## src/rtl/reg_pkg.sv

```systemverilog
// Shared constants, FSM state type and bit/register-number mapping for reg_encoder.
// Register n is carried on request bit NUM_REGS-1-n, the same order as the enable bus.
package reg_pkg;

    localparam int NUM_REGS = 8;
    localparam int NUM_W    = 16;
    localparam int IDX_W    = $clog2(NUM_REGS);

    typedef enum logic [0:0] {
        IDLE  = 1'b0,
        OFFER = 1'b1
    } state_t;

    // The mapping is its own inverse, so it serves both directions.
    function automatic logic [IDX_W-1:0] bit_to_reg(input logic [IDX_W-1:0] idx);
        return IDX_W'(NUM_REGS - 1) - idx;
    endfunction

endpackage

```

## src/rtl/reg_encoder_if.sv

```systemverilog
// Offer/acknowledge bus between the register requesters, reg_encoder and its consumer.
interface reg_encoder_if;
    import reg_pkg::*;

    logic [NUM_REGS-1:0] reg_req;
    logic [NUM_W-1:0]    reg_num;
    logic                num_valid;
    logic                num_ready;
    logic [NUM_REGS-1:0] reg_ack;
    logic                busy;

    modport slave (
        input  reg_req,
        input  num_ready,
        output reg_num,
        output num_valid,
        output reg_ack,
        output busy
    );

    modport master (
        output reg_req,
        output num_ready,
        input  reg_num,
        input  num_valid,
        input  reg_ack,
        input  busy
    );

endinterface

```

## src/rtl/reg_prio_sel.sv

```systemverilog
// Combinational requester search: first requesting register at or after start_idx, wrapping.
module reg_prio_sel
    import reg_pkg::*;
(
    input  logic [NUM_REGS-1:0] req,
    input  logic [IDX_W-1:0]    start_idx,
    output logic [NUM_REGS-1:0] grant,
    output logic [IDX_W-1:0]    grant_idx,
    output logic                found
);

    logic [IDX_W-1:0] reg_idx_s;

    // Scan from the farthest offset down so the nearest requester is written last and wins.
    always_comb begin
        grant     = {NUM_REGS{1'b0}};
        grant_idx = {IDX_W{1'b0}};
        found     = 1'b0;
        reg_idx_s = {IDX_W{1'b0}};
        for (int k = NUM_REGS - 1; k >= 0; k--) begin
            reg_idx_s = start_idx + IDX_W'(k);
            if (req[bit_to_reg(reg_idx_s)]) begin
                grant                        = {NUM_REGS{1'b0}};
                grant[bit_to_reg(reg_idx_s)] = 1'b1;
                grant_idx                    = reg_idx_s;
                found                        = 1'b1;
            end else begin
                found = found;
            end
        end
    end

endmodule

```

## src/rtl/reg_encoder.sv

```systemverilog
// Register-request encoder: arbitrates reg_req, offers the register number, acks on handshake.
// Build option REG_ENCODER_ROUND_ROBIN_EN selects round-robin instead of fixed priority.
module reg_encoder #(
    parameter int NUM_REGS = reg_pkg::NUM_REGS,
    parameter int NUM_W    = reg_pkg::NUM_W
) (
    input  logic          clk,
    input  logic          rst,
    reg_encoder_if.slave  bus
);
    import reg_pkg::*;

    state_t              state_r, state_s;
    logic [NUM_W-1:0]    reg_num_r, reg_num_s;
    logic                num_valid_r, num_valid_s;
    logic [NUM_REGS-1:0] reg_ack_r, reg_ack_s;
    logic [NUM_REGS-1:0] grant_r, grant_s;
    logic                busy_r;

    logic [IDX_W-1:0]    start_idx_s;
    logic [NUM_REGS-1:0] sel_grant_s;
    logic [IDX_W-1:0]    sel_idx_s;
    logic                sel_found_s;
    logic                handshake_s;

    assign handshake_s = (state_r == OFFER) && bus.num_ready;

`ifdef REG_ENCODER_ROUND_ROBIN_EN
    logic [IDX_W-1:0] ptr_r, ptr_s;

    assign start_idx_s = ptr_r + IDX_W'(1);

    // Pointer remembers the register granted by the last completed handshake.
    always_comb begin
        if (handshake_s) begin
            ptr_s = reg_num_r[IDX_W-1:0];
        end else begin
            ptr_s = ptr_r;
        end
    end

    // Round-robin pointer register; reset points at register 7 so register 0 goes first.
    always_ff @(posedge clk or posedge rst) begin
        if (rst) begin
            ptr_r <= IDX_W'(NUM_REGS - 1);
        end else begin
            ptr_r <= ptr_s;
        end
    end
`else
    assign start_idx_s = {IDX_W{1'b0}};
`endif

    reg_prio_sel u_sel (
        .req       (bus.reg_req),
        .start_idx (start_idx_s),
        .grant     (sel_grant_s),
        .grant_idx (sel_idx_s),
        .found     (sel_found_s)
    );

    // Next-state and next-output logic; requests are only looked at while IDLE.
    always_comb begin
        state_s     = state_r;
        reg_num_s   = reg_num_r;
        num_valid_s = num_valid_r;
        grant_s     = grant_r;
        reg_ack_s   = {NUM_REGS{1'b0}};
        case (state_r)
            IDLE: begin
                if (sel_found_s) begin
                    state_s     = OFFER;
                    reg_num_s   = NUM_W'(sel_idx_s);
                    num_valid_s = 1'b1;
                    grant_s     = sel_grant_s;
                end else begin
                    num_valid_s = 1'b0;
                end
            end
            OFFER: begin
                if (bus.num_ready) begin
                    state_s     = IDLE;
                    num_valid_s = 1'b0;
                    reg_ack_s   = grant_r;
                end else begin
                    num_valid_s = 1'b1;
                end
            end
            default: begin
                state_s     = IDLE;
                num_valid_s = 1'b0;
            end
        endcase
    end

    // State and registered outputs; reset abandons any pending offer without an ack.
    always_ff @(posedge clk or posedge rst) begin
        if (rst) begin
            state_r     <= IDLE;
            reg_num_r   <= {NUM_W{1'b0}};
            num_valid_r <= 1'b0;
            reg_ack_r   <= {NUM_REGS{1'b0}};
            grant_r     <= {NUM_REGS{1'b0}};
            busy_r      <= 1'b0;
        end else begin
            state_r     <= state_s;
            reg_num_r   <= reg_num_s;
            num_valid_r <= num_valid_s;
            reg_ack_r   <= reg_ack_s;
            grant_r     <= grant_s;
            busy_r      <= (state_s != IDLE);
        end
    end

    assign bus.reg_num   = reg_num_r;
    assign bus.num_valid = num_valid_r;
    assign bus.reg_ack   = reg_ack_r;
    assign bus.busy      = busy_r;

endmodule

```

## src/flat_wrapper.sv

```systemverilog
// flat-port wrapper written by rule: the top's interface ports become plain ports
module reg_encoder_flat import reg_pkg::*;
#(
    parameter int NUM_REGS = reg_pkg::NUM_REGS,
    parameter int NUM_W    = reg_pkg::NUM_W
)
  (clk, rst, bus_reg_req, bus_num_ready, bus_reg_num, bus_num_valid, bus_reg_ack, bus_busy);
  reg_encoder_if bus_i ();
  input  logic clk;
  input  logic rst;
  input wire logic [$bits(bus_i.reg_req)-1:0] bus_reg_req;
  input wire logic [$bits(bus_i.num_ready)-1:0] bus_num_ready;
  output wire logic [$bits(bus_i.reg_num)-1:0] bus_reg_num;
  output wire logic [$bits(bus_i.num_valid)-1:0] bus_num_valid;
  output wire logic [$bits(bus_i.reg_ack)-1:0] bus_reg_ack;
  output wire logic [$bits(bus_i.busy)-1:0] bus_busy;
  assign bus_i.reg_req = bus_reg_req;
  assign bus_i.num_ready = bus_num_ready;
  assign bus_reg_num = bus_i.reg_num;
  assign bus_num_valid = bus_i.num_valid;
  assign bus_reg_ack = bus_i.reg_ack;
  assign bus_busy = bus_i.busy;
  reg_encoder #(.NUM_REGS(NUM_REGS), .NUM_W(NUM_W)) u_core (.clk(clk), .rst(rst), .bus(bus_i));
endmodule
```

## config.mk

```make
export PLATFORM = asap7
export DESIGN_NAME = reg_encoder_flat
export DESIGN_NICKNAME = d
export VERILOG_FILES = /design/src/rtl/reg_pkg.sv /design/src/rtl/reg_encoder_if.sv /design/src/rtl/reg_prio_sel.sv /design/src/rtl/reg_encoder.sv /design/src/flat_wrapper.sv
export SDC_FILE = /design/constraint.sdc
export NUM_CORES = 1
export LEC_CHECK = 0
export ABC_CLOCK_PERIOD_IN_PS = 470
export CAP_MARGIN = 20
export CORE_ASPECT_RATIO = 0.8
export CORE_MARGIN = 2
export CORE_UTILIZATION = 50
export CORNER = WC
export CTS_BUF_LIST = BUFx8_ASAP7_75t_R
export DETAILED_ROUTE_END_ITERATION = 10
export DONT_BUFFER_PORTS = 1
export PLACE_DENSITY = 0.81
export SYNTH_ARGS = -nofsm -noshare
export SYNTH_HDL_FRONTEND = slang
export SYNTH_HIERARCHICAL = 1
export SYNTH_MINIMUM_KEEP_SIZE = 0
export SYNTH_SLANG_ARGS = --single-unit
```

## constraint.sdc

```tcl
# times in ps, capacitances in fF
create_clock -name clk -period 470 [get_ports clk]
set_input_delay 23.5 -clock clk [delete_from_list [all_inputs] [get_ports clk]]
set_output_delay 23.5 -clock clk [all_outputs]
set_load 3 [all_outputs]
```

**After elaboration in Yosys (flattened, before gate mapping)**

Cells that the tools add are included.

- Register bits: 20
- Output and inout port bits: 26

- Bitwise logic cells: 1
- Reduce and logical (&&, ||, !) cells: 1
- Muxes and demuxes: 29

Operator list:

| operator | number |
|---|---|
| $mux W8 | 9 |
| $mux W3 | 8 |
| $mux W1 | 11 |
| $pmux W1 S2 | 1 |
| $reduce_and A2 Y1 | 1 |
| $not A1 Y1 | 1 |

**Depth between registers and ports, before layout**

Gate-level depths: netlist of the first run.

- Word-level depth: 10
- Mapped depth: 13

**By module**

Netlist of the first run, hierarchy kept.

By module, submodules not included:

| module | instances | area an instance (um2) | cells each |
|---|---|---|---|
| reg_prio_sel | 1 | 24.057 | 239 |
| reg_encoder | 1 | 12.699 | 84 |

**Least setup slack after synthesis of the first run**

OpenSTA, ideal clock, no wires.

- Path type: input to register
- Start: input bus_reg_req[4]
- End: register u_core.grant_r[0]
- Arrival: 460.3 ps
- Cell stages on the path: 11
- Setup slack: -24.3 ps
- Cells stage by stage: INVx1 -> OA21x2 -> AO21x1 -> OAI21x1 -> BUFx2 -> OR3x1 -> OR4x1 -> OR3x1 -> NAND2x2 -> BUFx3 -> OA21x2

- Word-level cells in the longest chain between the ends: 5

Ends and longest elaborated chain:

| element | line | text |
|---|---|---|
| start: declaration | flat_wrapper.sv:11 | `input wire logic [$bits(bus_i.reg_req)-1:0] bus_reg_req;` |
| $mux W1 (4 in series) | reg_prio_sel.sv:22 | `if (req[bit_to_reg(reg_idx_s)]) begin` |
| named net u_core.sel_found_s | reg_encoder.sv:23 | `logic sel_found_s;` |
| $reduce_and A2 Y1 (no source line) | - |  |
| end signal: assignment | reg_encoder.sv:103 | `grant_r <= {NUM_REGS{1'b0}};` |
| end signal: assignment | reg_encoder.sv:110 | `grant_r <= grant_s;` |
| end: declaration | reg_encoder.sv:17 | `logic [NUM_REGS-1:0] grant_r, grant_s;` |

The timed path passes the listed nets, and every way through them passes these cells.
A chain may end at the register's enable or synchronous reset.

**Final worst setup path of the first run**

- Start: input bus_reg_req[2]
- End: register u_core.busy_r, in the netlist u_core/bus.busy

- Word-level cells in the longest chain between the ends: 8

Ends and longest elaborated chain:

| element | line | text |
|---|---|---|
| $mux W1 (6 in series) | reg_prio_sel.sv:22 |  |
| named net u_core.sel_found_s | reg_encoder.sv:23 |  |
| $mux W1 | - |  |
| $pmux W1 S2 | - |  |
| named net u_core.num_valid_s | reg_encoder.sv:15 | `logic num_valid_r, num_valid_s;` |
| end signal: assignment | reg_encoder.sv:111 | `busy_r <= (state_s != IDLE);` |
| end: declaration | reg_encoder.sv:18 | `logic busy_r;` |

The timed path passes the listed nets, and every way through them passes these cells.

==> impl_metrics.yaml, run 1 <==
status:
  outcome: "finished, final reports clean"
sta:
  max_freq_mhz: 2410
  holdWs_ps: 0.719
  setup_viol: 0
  grt_setup_unrepaired: "false"
  period_share_pct: 88.1
  final.min_clock_period_ps: 414
  worst_slew_pin_slew_ps: 251
  slew_headroom_pct: 21.7
  skew_ps: 2.27
  final-max-slew-violation-count: 0
  fin_ws_ps: 55.7
  hold_viol: 0
placement:
  numPortBuffers: 0
  place_congestion: 0.624
  dpl.cell_count: 392
  pre_cts_ws_ps: -1.22
  hpwlAfterDp_um: 671
clocking:
  clockBufferDepth: 2
  postCtsSetupRepairBufs: 0
  numCtsBuffers: 3
  cts_resized: 0
  cts.sinks: 20
  hold_buffers: 2
  clk_pin_slew_ps: 20
  tritoncts: "done"
  cts_max_level: 1
  clock_latency_ps: 62
  clock-root-buffer: "BUFx8"
routing:
  drt_wl_total_um: 870
  final_antenna_net_count: 0
  drc: 0
  vias: 3084
  dr.pass1.iters: 4
  wire_per_inst_um: 2.19
  viasPerCell: 7.77
  drt-initial-drc-count: 88
synth:
  yosysSeqAreaShare_pct: 20.6
  synth_flop_cell: "DFFASRHQNx1"
  ys_types: 36
  synth_common_cells: "39 x OA21x2, 25 x NAND2x1, 24 x AO21x1, 24 x BUFx2, 22 x INVx1"
  async_flop_share_pct: 100
  synth-compound-area-share_pct: 36.1
  synth_seq_cells: 20
  syn_inst: 323
  synth_comb_area_leader: "compound AO/OA/AOI/OAI gates"
  yosysTopAreaCell: "DFFASRHQNx1"
  synthXorXnorAreaFrac_pct: 1.79
  synth_most_common_cell: "OA21x2"
  ys_top_cells_by_area: "DFFASRHQNx1 21%, OA21x2 11%, NAND2x1 6.0%, AO21x1 5.7%, OA211x2 5.7%"
  synth.cell_area_um2: 36.8
  synth_fa_ha_area_share_pct: 0
  synth_simple_gate_area_share_pct: 28.1
  synth_top_cell_area_share_pct: 20.6
  synth.avg_cell_area_um2: 0.114
  yosys_warnings: 34
global_route:
  grt_overflow: 0
  grt_max_degree: 37
  grt_pass1_vias: 2724
  grt_use_total_pct: 6.48
  grt_first_pass_wirelength_um: 1360
die:
  row_count: 27
  io_pins: 37
  core_area_um2: 69.3
  dieArea_um2: 159
  start_util_pct: 53.1
  die_h_um: 11.7
  die_width_um: 13.6
power_and_ir_drop:
  leakagePower_uw: 0.368
  irDropWorstVdd_mv: 1.96
  power.total_uw: 238
  power.density_nw_per_um2: 6240
cells_and_area:
  num_antenna_cells: 0
  seq_area_um2: 7.58
  layoutNonFillerInstCount: 397
  multi_input_area_um2: 24.3
  final_layout_size_suffix_gt1_share_pct: 34.1
  nNetsFinal: 356
  utilization_pct: 55.1
  layout-area-overhead-vs-synth_pct: 3.81
  fill_cells: 377
hold_path:
  hold_class: "input port to asynchronous set/reset pin"
setup_path:
  worstPathMaxFanout: 20
  criticalPathCategory: "input port to flop"
  startpoint_type: "input port"
  crit_required_ps: 526
  worstPathArrival_ps: 471
  worstSetupEndpointType: "flop"
job:
  drv_cap: 0
-- placed cells by master, fill, tap and decap left out, types with 3 or more instances in the layout --
master and count:
AND3x1 19, BUFx8 3, OR2x2 8, XNOR2x2 3
TIEHIx1 20, NAND2x1 25, OAI21x1 11, AOI21x1 4
OR3x1 13, AO21x1 23, TIELOx1 21, AND4x1 5
INVx1 22, BUFx2 16, OA21x2 39, OA211x2 18
AND2x2 18, AO32x1 7, DFFASRHQNx1 20, OR4x1 5
NOR2x1 17, AO221x1 8
-- where the power goes --
| group | internal (uW) | leakage, uW | switching (uW) |
|---|---|---|---|
| registers | 62.4 | 0.0462 | 12.9 |
| logic | 61.3 | 0.312 | 72.8 |
| clock network | 17.0 | 0.00990 | 11.2 |
| total | 141 | 0.368 | 96.9 |
-- cell type report --
class	count	area share, %
repair buffers	17	3.29
multi-input cells	237	63.6
tie cells	41	4.70
inverters	25	3.02
flip-flops and latches	20	19.9
well taps	54	4.13
clock buffers	3	1.38
-- final timing paths --
path                                                    start                               to  slack (ps)  cells past startpoint
worst max-delay path                           bus_reg_req[2]        u_core/bus.busy$_DFF_PP0_          56                     11
worst min-delay path                                      rst  u_core/bus.reg_ack[0]$_DFF_PP0_         0.7                      1
worst max register to register      u_core/bus.busy$_DFF_PP0_        u_core/bus.busy$_DFF_PP0_         151                      4
worst min register to register  u_core/grant_r[3]$_DFFE_PP0P_  u_core/bus.reg_ack[3]$_DFF_PP0_          91                      1
max in group asynchronous                                 rst    u_core/grant_r[7]$_DFFE_PP0P_         426                      1
min in group clk                                bus_num_ready        u_core/bus.busy$_DFF_PP0_           5                      3
-- kinds of logic (layout without fill, tap and decap cells) --
| group | Yosys count | count (layout) |
|---|---|---|
| other | 2 | 41 |
| XOR/XNOR | 4 | 4 |
| flip-flops | 20 | 20 |
| AND/OR/NAND/NOR | 114 | 114 |
| AO/OA/AOI/OAI | 119 | 119 |
| buffers and inverters | 64 | 45 |
-- metal layers --
metal / routed length [um] / share of wire, % / track usage, %
M2: 285 / 33 / 14.6
M3: 399 / 46 / 12.4
M4: 154 / 18 / 3.24
M5: 30 / 3.4 / 1.29
M6: 1 / 0.11 / 0
M7: 0 / 0 / 0
-- critical path, stage by stage --
cell and delay, ps:
INVx1 11, OA211x2 45, OR3x1 37, OAI21x1 23
OR3x1 49, OR4x1 55, OR3x1 56, NAND2x2 66
BUFx3 54, OAI21x1 17, BUFx2 32
-- flip-flops by register name (all words and copies together), names as in the netlist --
signal,count
u_core/bus.busy,1
u_core/bus.reg_ack,8
u_core/bus.reg_num,3
u_core/grant_r,8
-- metrics by stage --
step | TNS (ps) | area, um^2
floorplan | 0 | 38.5
global placement | 0 | 37.5
detailed placement | -2.57 | 37.5
CTS | 0 | 38.2
global route | 0 | 38.2
finish | 0 | 38.2
Note: power is estimated with default switching activity, not from simulation.
==> inputs of run 2 (changes only) <==
--- a/config.mk
+++ b/config.mk
@@ -5,16 +5,16 @@
 export SDC_FILE = /design/constraint.sdc
 export NUM_CORES = 1
 export LEC_CHECK = 0
-export ABC_CLOCK_PERIOD_IN_PS = 470
+export ABC_CLOCK_PERIOD_IN_PS = 420
 export CAP_MARGIN = 20
 export CORE_ASPECT_RATIO = 0.8
-export CORE_MARGIN = 2
+export CORE_MARGIN = 1
 export CORE_UTILIZATION = 50
 export CORNER = WC
 export CTS_BUF_LIST = BUFx8_ASAP7_75t_R
 export DETAILED_ROUTE_END_ITERATION = 10
 export DONT_BUFFER_PORTS = 1
-export PLACE_DENSITY = 0.81
+export PLACE_DENSITY = 0.79
 export SYNTH_ARGS = -nofsm -noshare
 export SYNTH_HDL_FRONTEND = slang
 export SYNTH_HIERARCHICAL = 1
==> constraint.sdc (replaced) <==
# times in ps, capacitances in fF
create_clock -name clk -period 420 [get_ports clk]
set_input_delay 21 -clock clk [delete_from_list [all_inputs] [get_ports clk]]
set_output_delay 21 -clock clk [all_outputs]
set_load 0.5 [all_outputs]
==> impl_metrics.yaml, run 2 (synthesis results as in run 1) <==
clocking:
  cts_max_level: 1
  cts.sinks: 20
  cts_resized: 0
  postCtsSetupRepairBufs: 0
  clk_pin_slew_ps: 23
  clock_latency_ps: 63
  numCtsBuffers: 3
  tritoncts: "done"
  clockBufferDepth: 2
  clock-root-buffer: "BUFx8"
cells_and_area:
  final_area_um2: 39.6
  layout-area-overhead-vs-synth_pct: 7.62
  final_layout_size_suffix_gt1_share_pct: 37.1
  utilization_pct: 54.7
  num_antenna_cells: 0
  layout_common_cells: "39 x OA21x2, 25 x NAND2x1, 24 x BUFx2"
  nNetsFinal: 368
  final_common_cell: "OA21x2"
sta:
  period_share_pct: 85.3
  skew_ps: 2.30
  max_freq_mhz: 2790
  holdWs_ps: 22.2
  slew_headroom_pct: 18.9
  final-max-slew-violation-count: 0
  setup_viol: 0
  worst_slew_pin_slew_ps: 260
  grt_setup_unrepaired: "false"
  hold_viol: 0
  final.min_clock_period_ps: 358
routing:
  drt-initial-drc-count: 108
  viasPerCell: 7.42
  drt_wl_total_um: 809
  wire_per_inst_um: 1.96
  dr.pass1.iters: 4
  vias: 3057
  drc: 0
  final_antenna_net_count: 0
power_and_ir_drop:
  power.total_uw: 264
  clockPowerShare_pct: 12.9
  switchingPower_uw: 98.5
  p_seq_share_pct: 31.8
  p_comb_share_pct: 55.3
  swShare_pct: 37.4
  intPower_uw: 165
  leakagePower_uw: 0.390
  power.density_nw_per_um2: 6660
  irDropWorstVdd_mv: 2.63
hold_path:
  hold_class: "input port to flop"
  whs_path_depth: 4
  min-delay-start: "bus_num_ready"
  min_to: "u_core/bus.busy$_DFF_PP0_"
global_route:
  grt_max_degree: 37
  grt_use_total_pct: 8.84
  grt_overflow: 0
  grt_first_pass_wirelength_um: 1280
  grt_pass1_vias: 2668
die:
  core_area_um2: 72.3
  dieArea_um2: 112
  io_pins: 37
  die_h_um: 9.67
  die_width_um: 11.6
  row_count: 28
  start_util_pct: 50.9
setup_path:
  worst_path_most_repeated_cell: "OR3x1"
  startpoint_type: "input port"
  reg2reg_to: "u_core/grant_r[0]$_DFFE_PP0P_"
  worstPathArrival_ps: 392
  worstPathCellList: "INVx1 -> OA211x2 -> OR3x1 -> OAI21x1 -> OR3x1 -> OR4x1 -> OR3x1 -> NAND2x2 -> BUFx6f -> OA21x2"
  reg2regPathDepth: 3
  worstPathMaxFanout: 9
  timing.reg2reg.setup_slack_ps: 154
  worstSetupEndpointType: "flop"
  critPathMaxStageDelay_ps: 57
  cpMaxStageDelayCell: "OR3x1"
  crit_required_ps: 454
  reg2reg_from: "u_core/bus.busy$_DFF_PP0_"
  criticalPathCategory: "input port to flop"
placement:
  place_area_um2: 38.7
  hpwlAfterDp_um: 630
  place_congestion: 0.591
  numPortBuffers: 0
status:
  outcome: "finished, final reports clean"
job:
  drv_cap: 0
run 2: timing repair:
action,in CTS,in global routing
hold buffers,4,0
hold endpoints to repair,21,0
endpoints found under the setup margin,0,0
run 2: how the worst max path moves through the flow:
stage / from / to / slack, ps / cells past startpoint
6_report: bus_reg_req[0] / u_core/grant_r[6]$_DFFE_PP0P_ / 62 / 10
5_1_grt: bus_reg_req[0] / u_core/grant_r[3]$_DFFE_PP0P_ / 54 / 10
4_1_cts: bus_reg_req[0] / u_core/grant_r[6]$_DFFE_PP0P_ / 62 / 10
3_5_place_dp: bus_reg_req[0] / u_core/grant_r[6]$_DFFE_PP0P_ / -5 / 10
3_3_place_gp: bus_reg_req[0] / u_core/grant_r[6]$_DFFE_PP0P_ / -1 / 10
2_1_floorplan: bus_reg_req[4] / u_core/grant_r[5]$_DFFE_PP0P_ / -33 / 11
run 2: area by class of cell:
type / instances / area, um^2
timing repair buffer: 29 / 2.36
clock inverter: 1 / 0.0729
fill: 390 / 32.7
multi-input combinational: 237 / 24.3
inverter: 25 / 1.31
tie: 41 / 1.79
sequential: 20 / 7.58
tap: 56 / 1.63
clock buffer: 3 / 0.525
run 2: metal layers:
| layer | routed length (um) | track usage (%) | up-vias |
|---|---|---|---|
| M2 | 276 | 21.5 | 1587 |
| M4 | 141 | 2.67 | 28 |
| M6 | 0 | 0 | 0 |
| M3 | 368 | 17.1 | 287 |
| M7 | 0 | 0 | - |
| M1 | - | - | 1155 |
| M5 | 22 | 1.48 | 0 |
run 2: power groups by stage:
stage | logic [uW] | registers (uW) | clock network, uW
5_1_grt | 152 | 85.0 | 35.8
3_5_place_dp | 141 | 84.7 | 0
3_3_place_gp | 139 | 84.9 | 0
2_1_floorplan | 132 | 82.8 | 0
4_1_cts | 143 | 83.9 | 34.1
6_report | 146 | 83.9 | 34.0
run 2: stage by stage:
step	cells	setup slack, ps	setup TNS (ps)
6_report	412	61.8	0
5_1_grt	412	53.8	0
4_1_cts	412	62.4	0
3_5_place_dp	404	-5.42	-47.8
3_3_place_gp	404	-1.22	-4.41
2_1_floorplan	362	-33.1	-316
run 2: worst max-delay path: cells and delay by family:
family	cells	cell delay (ps)
compound gates	3	94
buf+inv	2	50
simple gates	5	225
==> inputs of run 3 (changes only) <==
--- a/config.mk
+++ b/config.mk
@@ -11,10 +11,9 @@
 export CORE_MARGIN = 1
 export CORE_UTILIZATION = 50
 export CORNER = WC
-export CTS_BUF_LIST = BUFx8_ASAP7_75t_R
 export DETAILED_ROUTE_END_ITERATION = 10
 export DONT_BUFFER_PORTS = 1
-export PLACE_DENSITY = 0.79
+export PLACE_DENSITY_LB_ADDON = 0.3
 export SYNTH_ARGS = -nofsm -noshare
 export SYNTH_HDL_FRONTEND = slang
 export SYNTH_HIERARCHICAL = 1
==> impl_metrics.yaml, run 3 (synthesis results as in run 1) <==
cells_and_area:
  layout_common_cells: "39 x OA21x2, 38 x BUFx2, 25 x NAND2x1"
  final_layout_size_suffix_gt1_share_pct: 38.8
  final_area_um2: 39.9
  layout-area-overhead-vs-synth_pct: 8.45
  layoutNonFillerInstCount: 422
  num_antenna_cells: 0
  nNetsFinal: 379
  final_common_cell: "OA21x2"
routing:
  wl_m2_um: 306
  wire_per_inst_um: 2.00
  drc: 0
  final_antenna_net_count: 0
  dr_wl_m4_um: 138
  drt-initial-drc-count: 125
  dr.pass1.iters: 4
  vias: 3149
  drt_wl_total_um: 844
  wl_m3_um: 375
  viasPerCell: 7.46
setup_path:
  worstPathArrival_ps: 446
  worstPathMaxFanout: 16
  criticalPathCategory: "input port to flop"
  reg2regPathDepth: 4
  crit_required_ps: 484
  critPathMaxStageDelay_ps: 56
  worstPathCellList: "INVx1 -> OA211x2 -> OR3x1 -> OAI21x1 -> OR3x1 -> OR4x1 -> OR3x1 -> NAND2x2 -> BUFx6f -> OAI21x1 -> BUFx2"
  startpoint_type: "input port"
  worst_path_most_repeated_cell: "OR3x1"
  cpMaxStageDelayCell: "OR3x1"
  cp_num_buf_inv: 3
  worstSetupEndpointType: "flop"
  cp_top_family: "simple AND/OR/NAND/NOR gates"
  cp.depth: 11
global_route:
  grt_overflow: 0
  grt_pass1_vias: 2813
  grt_first_pass_wirelength_um: 1350
  grt_use_total_pct: 9.31
  grt_max_degree: 37
power_and_ir_drop:
  leakagePower_uw: 0.391
  irDropWorstVdd_mv: 2.41
  power.density_nw_per_um2: 6270
sta:
  hold_viol: 0
  setup_viol: 0
  grt_setup_unrepaired: "false"
  max_freq_mhz: 2620
  worst_slew_pin_slew_ps: 258
  holdWs_ps: 12.3
  skew_ps: 5.84
  slew_headroom_pct: 19.4
  period_share_pct: 90.9
  final-max-slew-violation-count: 0
  final.min_clock_period_ps: 382
die:
  io_pins: 37
  die_h_um: 9.67
  row_count: 28
  start_util_pct: 50.9
  core_area_um2: 72.3
  die_width_um: 11.6
  dieArea_um2: 112
clocking:
  tritoncts: "done"
  hold_buffers: 4
  clk_pin_slew_ps: 48
  cts.sinks: 20
  numCtsBuffers: 3
  clockBufferDepth: 2
  cts_max_level: 1
  postCtsSetupRepairBufs: 0
  clock-root-buffer: "BUFx2"
  clock_latency_ps: 67
  cts_resized: 0
job:
  drv_cap: 0
hold_path:
  hold_class: "input port to flop"
  whs_path_depth: 4
placement:
  place_area_um2: 39.4
  place_congestion: 0.583
  numPortBuffers: 0
  dpl.cell_count: 415
  hpwlAfterDp_um: 657
status:
  outcome: "finished, final reports clean"
==> run 3: changes by cell type in the layout (fill, tap and decap cells not counted), sizes merged <==
| cell | previous run | this run |
|---|---|---|
| INV | 26 | 25 |
| BUF | 32 | 43 |
==> run 3: final cells by class <==
cell class                      instances  area [um^2]
Tie cell                               41         1.79
Timing Repair Buffer                   40         3.05
Inverter                               25         1.31
Clock buffer                            3        0.219
Multi-Input combinational cell        237         24.3
Sequential cell                        20         7.58
Fill cell                             427         32.4
Tap cell                               56         1.63
==> run 3: report_power, final <==
| group | internal (uW) | switching (uW) |
|---|---|---|
| combinational | 76.5 | 71.0 |
| clock | 5.80 | 12.4 |
| sequential | 69.4 | 14.3 |
| total | 152 | 97.7 |
==> run 3: worst paths after layout <==
kind                                          startpoint                           endpoint  slack (ps)
max in group asynchronous                            rst    u_core/bus.reg_ack[7]$_DFF_PP0_         355
hold reg to reg            u_core/grant_r[7]$_DFFE_PP0P_    u_core/bus.reg_ack[7]$_DFF_PP0_          88
min in group asynchronous                            rst      u_core/grant_r[7]$_DFFE_PP0P_          13
setup / recovery                          bus_reg_req[0]          u_core/bus.busy$_DFF_PP0_          38
setup reg to reg               u_core/bus.busy$_DFF_PP0_  u_core/bus.reg_num[2]$_DFFE_PP0P_         115
hold / removal                             bus_num_ready          u_core/bus.busy$_DFF_PP0_          12
==> run 3: worst reg2reg max path: stages (launching register included) <==
cell	delay, ps
DFFASRHQNx1	124
NAND2x2	51
BUFx3	51
NAND2x1	19
OA21x2	35
==> run 3: routing by layer <==
layer  share of wire [%]  global-route usage (%)  up-vias
M3                    44                    17.3      280
M5                   2.8                    1.40        0
M1                     -                       -     1176
M7                     0                       0        -
M4                    16                    3.46       27
M6                     0                       0        0
M2                    36                    23.0     1666
==> run 3: stage by stage <==
stage | utilization, % | worst slack (ps) | TNS (ps) | power [uW]
after floorplan | - | -33.1 | -316 | 215
after global placement | 54.5 | -27.0 | -269 | 226
after detailed placement | 54.5 | -35.1 | -353 | 228
after CTS | 55.2 | 39.6 | 0 | 247
after global routing | 55.2 | 30.7 | 0 | 259
final | 55.2 | 38.3 | 0 | 250
